**src/rtl/serial_char_transmitter.sv**
```systemverilog
// serial_char_transmitter: one-deep buffered async byte transmitter, idle-high line, LSB first.
// Build with SERIAL_TX_PARITY_EN defined to append an even-parity bit before the stop bit.
module serial_char_transmitter #(
    parameter int CLKS_PER_BIT = 16,
    parameter int DATA_BITS    = 8
) (
    input  logic       clk_clk,
    input  logic       reset_reset,
    input  logic       load,
    input  logic [7:0] data_in,
    input  logic       transmit,
    output logic       serial_out,
    output logic [3:0] bics,
    output logic       busy,
    output logic       hold_valid,
    output logic       overrun
);
    localparam int TW = $clog2(CLKS_PER_BIT);
    typedef enum logic [2:0] {IDLE, START, DATA, PARITY, STOP} state_t;
    state_t          state_q, state_d;
    logic [TW-1:0]   timer_q, timer_d;
    logic [3:0]      bics_q, bics_d;
    logic [7:0]      shift_q, shift_d;
    logic [7:0]      hold_q, hold_d;
    logic            hold_valid_q, hold_valid_d;
    logic            overrun_q, overrun_d;
    logic            start, tick;
`ifdef SERIAL_TX_PARITY_EN
    logic            parity_q, parity_d;
`endif
    assign start = (state_q == IDLE) && transmit && hold_valid_q;
    assign tick  = timer_q == TW'(CLKS_PER_BIT - 1);
    // A load in the frame-start cycle refills the buffer, so it is not an overrun.
    assign hold_d       = load ? data_in : hold_q;
    assign hold_valid_d = load ? 1'b1 : start ? 1'b0 : hold_valid_q;
    assign overrun_d    = overrun_q | (load & hold_valid_q & ~start);
    always_comb begin
        state_d = state_q;
        timer_d = timer_q;
        bics_d  = bics_q;
        shift_d = shift_q;
`ifdef SERIAL_TX_PARITY_EN
        parity_d = parity_q;
`endif
        if (state_q == IDLE) begin
            timer_d = '0;
            if (start) begin
                state_d = START;
                shift_d = hold_q;
                bics_d  = 4'd0;
`ifdef SERIAL_TX_PARITY_EN
                parity_d = ^hold_q;
`endif
            end
        end else begin
            timer_d = tick ? '0 : timer_q + 1'b1;
            if (tick) begin
                bics_d = bics_q + 4'd1;
                case (state_q)
                    START:   state_d = DATA;
                    DATA: begin
                        shift_d = shift_q >> 1;
`ifdef SERIAL_TX_PARITY_EN
                        if (bics_q == 4'(DATA_BITS)) state_d = PARITY;
`else
                        if (bics_q == 4'(DATA_BITS)) state_d = STOP;
`endif
                    end
                    PARITY:  state_d = STOP;
                    STOP:    state_d = IDLE;
                    default: state_d = IDLE;
                endcase
            end
        end
    end
    always_ff @(posedge clk_clk) begin
        if (reset_reset) begin
            state_q      <= IDLE;
            timer_q      <= '0;
            bics_q       <= 4'd0;
            shift_q      <= 8'd0;
            hold_q       <= 8'd0;
            hold_valid_q <= 1'b0;
            overrun_q    <= 1'b0;
        end else begin
            state_q      <= state_d;
            timer_q      <= timer_d;
            bics_q       <= bics_d;
            shift_q      <= shift_d;
            hold_q       <= hold_d;
            hold_valid_q <= hold_valid_d;
            overrun_q    <= overrun_d;
        end
    end
`ifdef SERIAL_TX_PARITY_EN
    always_ff @(posedge clk_clk) begin
        if (reset_reset) parity_q <= 1'b0;
        else             parity_q <= parity_d;
    end
    assign serial_out = (state_q == START)  ? 1'b0 :
                        (state_q == DATA)   ? shift_q[0] :
                        (state_q == PARITY) ? parity_q : 1'b1;
`else
    assign serial_out = (state_q == START) ? 1'b0 :
                        (state_q == DATA)  ? shift_q[0] : 1'b1;
`endif
    assign bics       = bics_q;
    assign busy       = state_q != IDLE;
    assign hold_valid = hold_valid_q;
    assign overrun    = overrun_q;
endmodule
```
**config.mk**
```make
export PLATFORM = asap7
export DESIGN_NAME = serial_char_transmitter
export DESIGN_NICKNAME = d
export VERILOG_FILES = /design/src/rtl/serial_char_transmitter.sv
export SDC_FILE = /design/constraint.sdc
export NUM_CORES = 1
export LEC_CHECK = 0
export ABC_AREA = 1
export BUFFER_PORTS_ARGS = -buffer_cell BUFx3_ASAP7_75t_R
export CORE_MARGIN = 1
export CORE_UTILIZATION = 60
export CORNER = TC
export CTS_BUF_LIST = BUFx8_ASAP7_75t_R
export CTS_CLUSTER_SIZE = 30
export DETAILED_ROUTE_END_ITERATION = 7
export PLACE_DENSITY = 0.83
export SETUP_SLACK_MARGIN = 15.0
export SLEW_MARGIN = 10
export SYNTH_ARGS = -nofsm -noshare
export SYNTH_HDL_FRONTEND = slang
export SYNTH_SLANG_ARGS = --single-unit
```
**constraint.sdc**
```tcl
# times in ps, capacitances in fF
create_clock -name clk_clk -period 360 [get_ports clk_clk]
set_input_delay 18 -clock clk_clk [delete_from_list [all_inputs] [get_ports clk_clk]]
set_output_delay 18 -clock clk_clk [all_outputs]
set_load 2 [all_outputs]
```
**asap7_excerpts/config.mk**
```make
# Excerpt of asap7/config.mk
# The design's config.mk overrides what is set with ?=.
export DONT_USE_CELLS          = *x1p*_ASAP7* *xp*_ASAP7*
export DONT_USE_CELLS          += SDF* ICG*
export MIN_ROUTING_LAYER       ?= M2
export MIN_CLK_ROUTING_LAYER   ?= M4
export MAX_ROUTING_LAYER       ?= M7
```
**asap7_excerpts/tech.lef**
```lef
# Excerpt of asap7/lef/asap7_tech_1x_201209.lef
LAYER M2
  TYPE ROUTING ;
  DIRECTION HORIZONTAL ;
  WIDTH 0.018 ;
  PITCH 0.045 0.036 ;
END M2
LAYER M3
  TYPE ROUTING ;
  DIRECTION VERTICAL ;
  PITCH 0.036 ;
  WIDTH 0.018 ;
END M3
LAYER M4
  TYPE ROUTING ;
  DIRECTION HORIZONTAL ;
  PITCH 0.048 ;
  WIDTH 0.024 ;
END M4
LAYER M5
  TYPE ROUTING ;
  DIRECTION VERTICAL ;
  PITCH 0.048 ;
  WIDTH 0.024 ;
END M5
LAYER M6
  TYPE ROUTING ;
  DIRECTION HORIZONTAL ;
  PITCH 0.064 ;
  WIDTH 0.032 ;
END M6
LAYER M7
  TYPE ROUTING ;
  DIRECTION VERTICAL ;
  PITCH 0.064 ;
  WIDTH 0.032 ;
  TYPE ROUTING ;
  DIRECTION VERTICAL ;
END M7
# Excerpt of asap7/lef/asap7sc7p5t_28_R_1x_220121a.lef
SITE asap7sc7p5t
  CLASS CORE ;
  SIZE 0.054 BY 0.270 ;
END asap7sc7p5t
```
**asap7_excerpts/setRC.tcl**
```tcl
# Excerpt of asap7/setRC.tcl
# kohm/um and fF/um, for estimates until the routed wires are extracted.
set_layer_rc -layer M2 -resistance 4.62311E-02 -capacitance 1.84542E-01
set_layer_rc -layer M3 -resistance 3.63251E-02 -capacitance 1.53955E-01
set_layer_rc -layer M4 -resistance 2.03083E-02 -capacitance 1.89434E-01
set_layer_rc -layer M5 -resistance 1.93005E-02 -capacitance 1.71593E-01
set_layer_rc -layer M6 -resistance 1.18619E-02 -capacitance 1.76146E-01
set_layer_rc -layer M7 -resistance 1.25311E-02 -capacitance 1.47030E-01
set_wire_rc -signal -resistance 3.23151E-02 -capacitance 1.73323E-01
set_wire_rc -clock -resistance 5.13971E-02 -capacitance 1.44549E-01
```
**asap7_excerpts/cells.lib**
```liberty
/* Excerpt of the cell library that the flow read, with its values unchanged. It holds, for a
   selection of cell families, the type with the most total area after synthesis. It also covers
   part of the worst setup path after synthesis. Delay tables are given for some arcs of that path,
   cut to the rows and columns near its slews and loads. Where several tables fit an arc's edges,
   the slowest sets its delay; tables that set no delay on this path are left out. All files have
   the units and conditions of the first. Everything else is left out. */
/* asap7/lib/NLDM/asap7sc7p5t_AO_RVT_TT_nldm_211120.lib.gz */
library (asap7sc7p5t_AO_RVT_TT_nldm_211120) {
  delay_model : table_lookup;
  capacitive_load_unit (1,ff);
  leakage_power_unit : "1pW";
  time_unit : "1ps";
  voltage_unit : "1V";
  nom_temperature : 25;
  nom_voltage : 0.7;
  operating_conditions (PVT_0P7V_25C) {
    process : 1;
    temperature : 25;
    voltage : 0.7;
  }
  lu_table_template (delay_template_7x7_x1) {
    variable_1 : input_net_transition;
    variable_2 : total_output_net_capacitance;
  }
  cell (AO21x1_ASAP7_75t_R) {
    area : 0.08748;
    pin (Y) {
      direction : output;
      function : "(A1 * A2) + (B)";
      timing () {
        related_pin : "B";
        timing_sense : positive_unate;
        timing_type : combinational;
        when : "(!A1 * A2)";
        cell_fall (delay_template_7x7_x1) {
          index_1 ("10, 20");
          index_2 ("0.72, 1.44");
          values ( \
            "22.0584, 25.1099", \
            "24.6174, 27.6486" \
          );
        }
      }
    }
    pin (A1) {
      direction : input;
      capacitance : 0.556025;
    }
    pin (A2) {
      direction : input;
      capacitance : 0.57002;
    }
    pin (B) {
      direction : input;
      capacitance : 0.570737;
    }
  }
  cell (AOI21x1_ASAP7_75t_R) {
    area : 0.11664;
    leakage_power () {
      value : 126.959;
    }
    pin (Y) {
      direction : output;
      function : "(!A1 * !B) + (!A2 * !B)";
      timing () {
        related_pin : "A2";
        timing_sense : negative_unate;
        timing_type : combinational;
        cell_rise (delay_template_7x7_x1) {
          index_1 ("5, 10, 20");
          index_2 ("0.36, 0.72");
          values ( \
            "8.81627, 10.2534", \
            "10.205, 11.6247", \
            "12.4691, 14.1163" \
          );
        }
      }
    }
    pin (A1) {
      direction : input;
      capacitance : 1.11252;
    }
    pin (A2) {
      direction : input;
      capacitance : 0.963289;
    }
    pin (B) {
      direction : input;
      capacitance : 1.13437;
    }
  }
}
/* asap7/lib/NLDM/asap7sc7p5t_INVBUF_RVT_TT_nldm_220122.lib.gz */
library (asap7sc7p5t_INVBUF_RVT_TT_nldm_211120) {
  lu_table_template (delay_template_7x7_x1) {
    variable_1 : input_net_transition;
    variable_2 : total_output_net_capacitance;
  }
  cell (BUFx4f_ASAP7_75t_R) {
    area : 0.11664;
    pin (Y) {
      direction : output;
      function : "A";
      timing () {
        related_pin : "A";
        timing_sense : positive_unate;
        timing_type : combinational;
        cell_rise (delay_template_7x7_x1) {
          index_1 ("20, 40");
          index_2 ("2.88, 5.76, 11.52");
          values ( \
            "21.4466, 24.7324, 30.7449", \
            "26.5543, 29.9432, 36.0322" \
          );
        }
      }
    }
    pin (A) {
      direction : input;
      capacitance : 1.00419;
    }
  }
  cell (BUFx6f_ASAP7_75t_R) {
    area : 0.1458;
    pin (Y) {
      direction : output;
      function : "A";
      timing () {
        related_pin : "A";
        timing_sense : positive_unate;
        timing_type : combinational;
        cell_rise (delay_template_7x7_x1) {
          index_1 ("10, 20, 40");
          index_2 ("5.76, 11.52, 23.04");
          values ( \
            "18.8364, 23.095, 31.0416", \
            "22.1322, 26.3731, 34.3126", \
            "27.1907, 31.4782, 39.4574" \
          );
        }
      }
    }
    pin (A) {
      direction : input;
      capacitance : 1.20287;
    }
  }
}
/* asap7/lib/NLDM/asap7sc7p5t_OA_RVT_TT_nldm_211120.lib.gz */
library (asap7sc7p5t_OA_RVT_TT_nldm_211120) {
  lu_table_template (delay_template_7x7_x1) {
    variable_1 : input_net_transition;
    variable_2 : total_output_net_capacitance;
  }
  cell (OAI21x1_ASAP7_75t_R) {
    area : 0.11664;
    leakage_power () {
      value : 140.085;
    }
    pin (Y) {
      direction : output;
      function : "(!A1 * !A2) + (!B)";
      timing () {
        related_pin : "B";
        timing_sense : negative_unate;
        timing_type : combinational;
        when : "(!A1 * A2)";
        cell_fall (delay_template_7x7_x1) {
          index_1 ("10, 20, 40");
          index_2 ("0.72, 1.44");
          values ( \
            "9.81541, 11.8825", \
            "12.418, 15.0063", \
            "15.9785, 19.4435" \
          );
        }
      }
    }
    pin (A1) {
      direction : input;
      capacitance : 1.1124;
    }
    pin (A2) {
      direction : input;
      capacitance : 0.952497;
    }
    pin (B) {
      direction : input;
      capacitance : 1.25069;
    }
  }
}
/* asap7/lib/NLDM/asap7sc7p5t_SEQ_RVT_TT_nldm_220123.lib */
library (asap7sc7p5t_SEQ_RVT_TT_nldm_220123) {
  lu_table_template (delay_template_7x7) {
    variable_1 : input_net_transition;
    variable_2 : total_output_net_capacitance;
  }
  cell (DFFHQNx1_ASAP7_75t_R) {
    area : 0.2916;
    leakage_power () {
      value : 229.737;
    }
    pin (QN) {
      direction : output;
      function : "IQN";
      timing () {
        related_pin : "CLK";
        timing_sense : non_unate;
        timing_type : rising_edge;
        cell_fall (delay_template_7x7) {
          index_1 ("5, 10");
          index_2 ("2.88, 5.76, 11.52");
          values ( \
            "58.9449, 71.3712, 92.0028", \
            "60.6831, 73.1098, 93.7363" \
          );
        }
      }
    }
    pin (CLK) {
      direction : input;
      capacitance : 0.474736;
    }
    pin (D) {
      direction : input;
      capacitance : 0.558822;
    }
    ff (IQN,IQNN) {
      clocked_on : "CLK";
      next_state : "!D";
    }
  }
}
/* asap7/lib/NLDM/asap7sc7p5t_SIMPLE_RVT_TT_nldm_211120.lib.gz */
library (asap7sc7p5t_SIMPLE_RVT_TT_nldm_211120) {
  lu_table_template (delay_template_7x7_x1) {
    variable_1 : input_net_transition;
    variable_2 : total_output_net_capacitance;
  }
  cell (NAND3x1_ASAP7_75t_R) {
    area : 0.16038;
    leakage_power () {
      value : 116.986;
    }
    pin (Y) {
      direction : output;
      function : "(!A) + (!B) + (!C)";
    }
    pin (A) {
      direction : input;
      capacitance : 1.29358;
    }
    pin (B) {
      direction : input;
      capacitance : 1.26033;
    }
    pin (C) {
      direction : input;
      capacitance : 1.208;
    }
  }
  cell (NAND3x2_ASAP7_75t_R) {
    area : 0.2916;
    pin (Y) {
      direction : output;
      function : "(!A) + (!B) + (!C)";
      timing () {
        related_pin : "B";
        timing_sense : negative_unate;
        timing_type : combinational;
        cell_rise (delay_template_7x7_x1) {
          index_1 ("20, 40, 80, 160");
          index_2 ("2.88, 5.76");
          values ( \
            "20.8976, 26.8154", \
            "27.7696, 34.2778", \
            "37.8482, 46.7584", \
            "52.463, 64.6676" \
          );
        }
      }
    }
    pin (A) {
      direction : input;
      capacitance : 2.64384;
    }
    pin (B) {
      direction : input;
      capacitance : 2.58437;
    }
    pin (C) {
      direction : input;
      capacitance : 2.38467;
    }
  }
  cell (NOR2x1_ASAP7_75t_R) {
    area : 0.08748;
    leakage_power () {
      value : 82.0628;
    }
    pin (Y) {
      direction : output;
      function : "(!A * !B)";
    }
    pin (A) {
      direction : input;
      capacitance : 1.00136;
    }
    pin (B) {
      direction : input;
      capacitance : 1.01718;
    }
  }
}
```
# Use of the excerpt's cells after synthesis
# synth_cells_by_type
cell,n,area_um2
DFFHQNx1,29,8.456
NAND3x1,16,2.566
OAI21x1,22,2.566
AOI21x1,19,2.216
NOR2x1,12,1.050
BUFx6f,3,0.437
NAND3x2,1,0.292
AO21x1,3,0.262
BUFx4f,1,0.117
other types (15),81,6.517
all cells,187,24.480

# Worst setup path after synthesis, arc by arc
# OpenSTA, ideal clock, no wires.
# synth_launch
path_kind,register -> register
launch_clk_at_ps,0.0
# synth_path_arcs
cell,pins,edges,in_slew_ps,fanout,load_fF,arc_delay_ps
DFFHQNx1,CLK to QN,rise to fall,0.0,5,6.75,73.2
NAND3x2,B to Y,fall to rise,59.3,3,3.27,33.7
BUFx4f,A to Y,rise to rise,35.0,10,9.97,33.1
BUFx6f,A to Y,rise to rise,26.2,10,10.93,27.5
OAI21x1,B to Y,rise to fall,20.5,1,0.57,12.0
AO21x1,B to Y,fall to fall,12.5,1,0.96,23.7
AOI21x1,A2 to Y,fall to rise,12.7,1,0.56,11.6
# synth_path_end
arrival_ps,214.8
required_ps,338.5
setup_slack_ps,123.7

==> results.sh <==
export IMPL_boundaryPins=20
export IMPL_finalCriticalPeriod_ps=297
export IMPL_cts_buffers=5
export IMPL_synth_seq_area_share_pct=34.5
export IMPL_status="finished clean"
export IMPL_slew_viol_final=0
export IMPL_netlist_instances=187
export IMPL_syn_num_nets=199
export IMPL_cp_slowest_cell="DFFHQNx1"
export IMPL_ctsResizeCount=0
export IMPL_route_detailed_drc=0
export IMPL_via_count=1559
export IMPL_crit_type="flip-flop to flip-flop"
export IMPL_cts_path_max_buffers=2
export IMPL_dr_pass1_iters=2
export IMPL_htree_levels=2
export IMPL_synth_area_per_cell_um2=0.131
export IMPL_ir_drop_mv=3.25
export IMPL_clkLatencyLatePin_ps=46
export IMPL_die_y_um=8.39
export IMPL_detail_route_vias_per_cell=6.16
export IMPL_portBuffers=19
export IMPL_antenna_diode_count=0
export IMPL_p_leak_nw=23.9
export IMPL_routedWlPerCell_um=1.54
export IMPL_critical_path_top_delay_family="simple AND/OR/NAND/NOR gates"
export IMPL_ys_types=24
export IMPL_post_cts_setup_buffers=0
export IMPL_min_period_over_period_pct=82.5
export IMPL_hold_violations=0
export IMPL_max_freq_mhz=3370
export IMPL_worst_pin_slew_ps=157
export IMPL_grt_ovfl_total=0
export IMPL_power_per_cell_area_nw_per_um2=8460
export IMPL_cts_root_buf="BUFx8"
export IMPL_dr_first_iter_drc_count=41
export IMPL_startpoint_type="flip-flop"
export IMPL_ant_nets=0
export IMPL_dp_hpwl_um=299
export IMPL_core_area_um2=39.2
export IMPL_dieArea_um2=70.3
export IMPL_cap_violations=0
export IMPL_max_stage_delay_ps=86
export IMPL_place_congestion=0.513
export IMPL_arrival_ps=339
export IMPL_finalSetupTns_ps=0
export IMPL_finalNetCount=219
export IMPL_skew_ps=1.46
export IMPL_cts_clk_slew_worst_paths_ps=13
export IMPL_slew_headroom_pct=51.1
export IMPL_routed_wirelength_um=390
export IMPL_grt_pass1_vias=1563
export IMPL_synth_seq_cells=29
export IMPL_hold_class="primary input to flip-flop"
export IMPL_setup_viol=0
export IMPL_rsz0062_at_grt="no"
export IMPL_layout_drive_gt1_share_pct=23.7
export IMPL_grt_max_degree=19
export IMPL_synthToLayoutAreaGrowth_pct=13.9
export IMPL_cts_tree="built"
export IMPL_die_x_um=8.39
export IMPL_crit_chain="NAND2x2 -> NOR2x2 -> OAI21x1 -> NAND3x1 -> AND2x2 -> NOR2x1"
export IMPL_crit_buf_inv=0
export IMPL_power_total_w=0.000236
export IMPL_grt_first_pass_wirelength_um=680
export IMPL_required_ps=402
export IMPL_cp_max_fo=11
export IMPL_clock_sinks=29
export IMPL_grt_usage_pct=7.69
export IMPL_ys_warn_count=1
export IMPL_placementRows=23
export IMPL_initial_core_util_pct=62.4
export IMPL_cp_end_kind="flip-flop"
export IMPL_ctsHoldBuffers=0
export IMPL_mappedNetlistArea_um2=24.5
==> state kept, by name, indices dropped and copies added (netlist names) <==
| register | flops |
|---|---|
| hold_valid | 1 |
| bics | 4 |
| timer_q | 4 |
| overrun | 1 |
| state_q | 3 |
| hold_q | 8 |
| shift_q | 8 |
==> kinds of logic (layout without fill, tap and decap cells) <==
logic type,Yosys count,after routing,synth area share (%)
AOI/OAI and AO/OA,53,53,24.8
DFF,29,29,34.5
and+or+nand+nor,71,71,32.1
buffers and inverters,34,54,8.52
==> synth_stat cells <==
library cell	instances	area share (%)
AND3x1	5	1.8
INVx1	22	3.9
AO21x1	3	1.1
AND2x2	4	1.4
NAND2x2	1	0.60
INVx3	1	0.30
BUFx4f	1	0.48
BUFx2	3	0.89
OR4x2	1	0.48
NAND2x1	27	9.6
OA211x2	8	3.8
NOR2x1	12	4.3
BUFx6f	3	1.8
NOR2x2	2	1.2
AOI21x1	19	9.1
NAND3x1	16	10
INVx2	3	0.71
DFFHQNx1	29	35
NAND3x2	1	1.2
NOR3x1	1	0.66
OA21x2	1	0.42
OAI21x1	22	10
OR3x1	1	0.36
INVx5	1	0.42
==> layer usage <==
layer	routed length, um	global-route usage, %	vias up
M7	0	0	-
M6	0	0	0
M5	12	2.21	0
M4	23	3.18	15
M3	190	15.0	52
M2	164	17.3	841
M1	-	-	651
==> power breakdown <==
part	switching [W]	internal [W]
sequential	0.00000368	0.000101
clock	0.0000327	0.0000568
combinational	0.0000274	0.0000141
==> cells in the final DEF, fill, tap and decap left out, types with 3 or more instances in the layout <==
cell type and n:
DFFHQNx1 29, NAND2x1 27, INVx1 23, OAI21x1 22, BUFx3 20, AOI21x1 19
NAND3x1 16, NOR2x1 12, OA211x2 8, BUFx8 6, AND3x1 5, AND2x2 4
INVx2 3, AO21x1 3
==> layout make-up <==
type	instances	area, um^2
clock inverter	1	0.0437
clock buffer	6	1.05
inverter	27	1.31
sequential	29	8.46
multi-input combinational	124	13.9
tap	46	1.34
fill	203	11.3
timing repair buffer	20	1.75
==> final timing paths <==
kind	from	end	slack [ps]	depth (start not counted)
worst max register to register	state_q[2]	state_q[2]	63	6
worst min-delay path	data_in[7]	hold_q[7]	3	2
worst max-delay path	state_q[2]	state_q[2]	63	6
worst min register to register	overrun	overrun	54	1
==> stage by stage <==
step	utilization [%]	hold WS, ps	setup slack (ps)	area, um^2	instances
floorplan	-	37.1	124	24.5	187
global placement	68.3	52.1	68.5	26.8	246
detailed placement	68.3	52.4	61.4	26.8	246
CTS	71.1	2.67	61.8	27.9	253
global route	71.1	0.897	52.0	27.9	253
finish	71.1	2.81	63.0	27.9	253
Note: power is estimated with default switching activity, not from simulation.
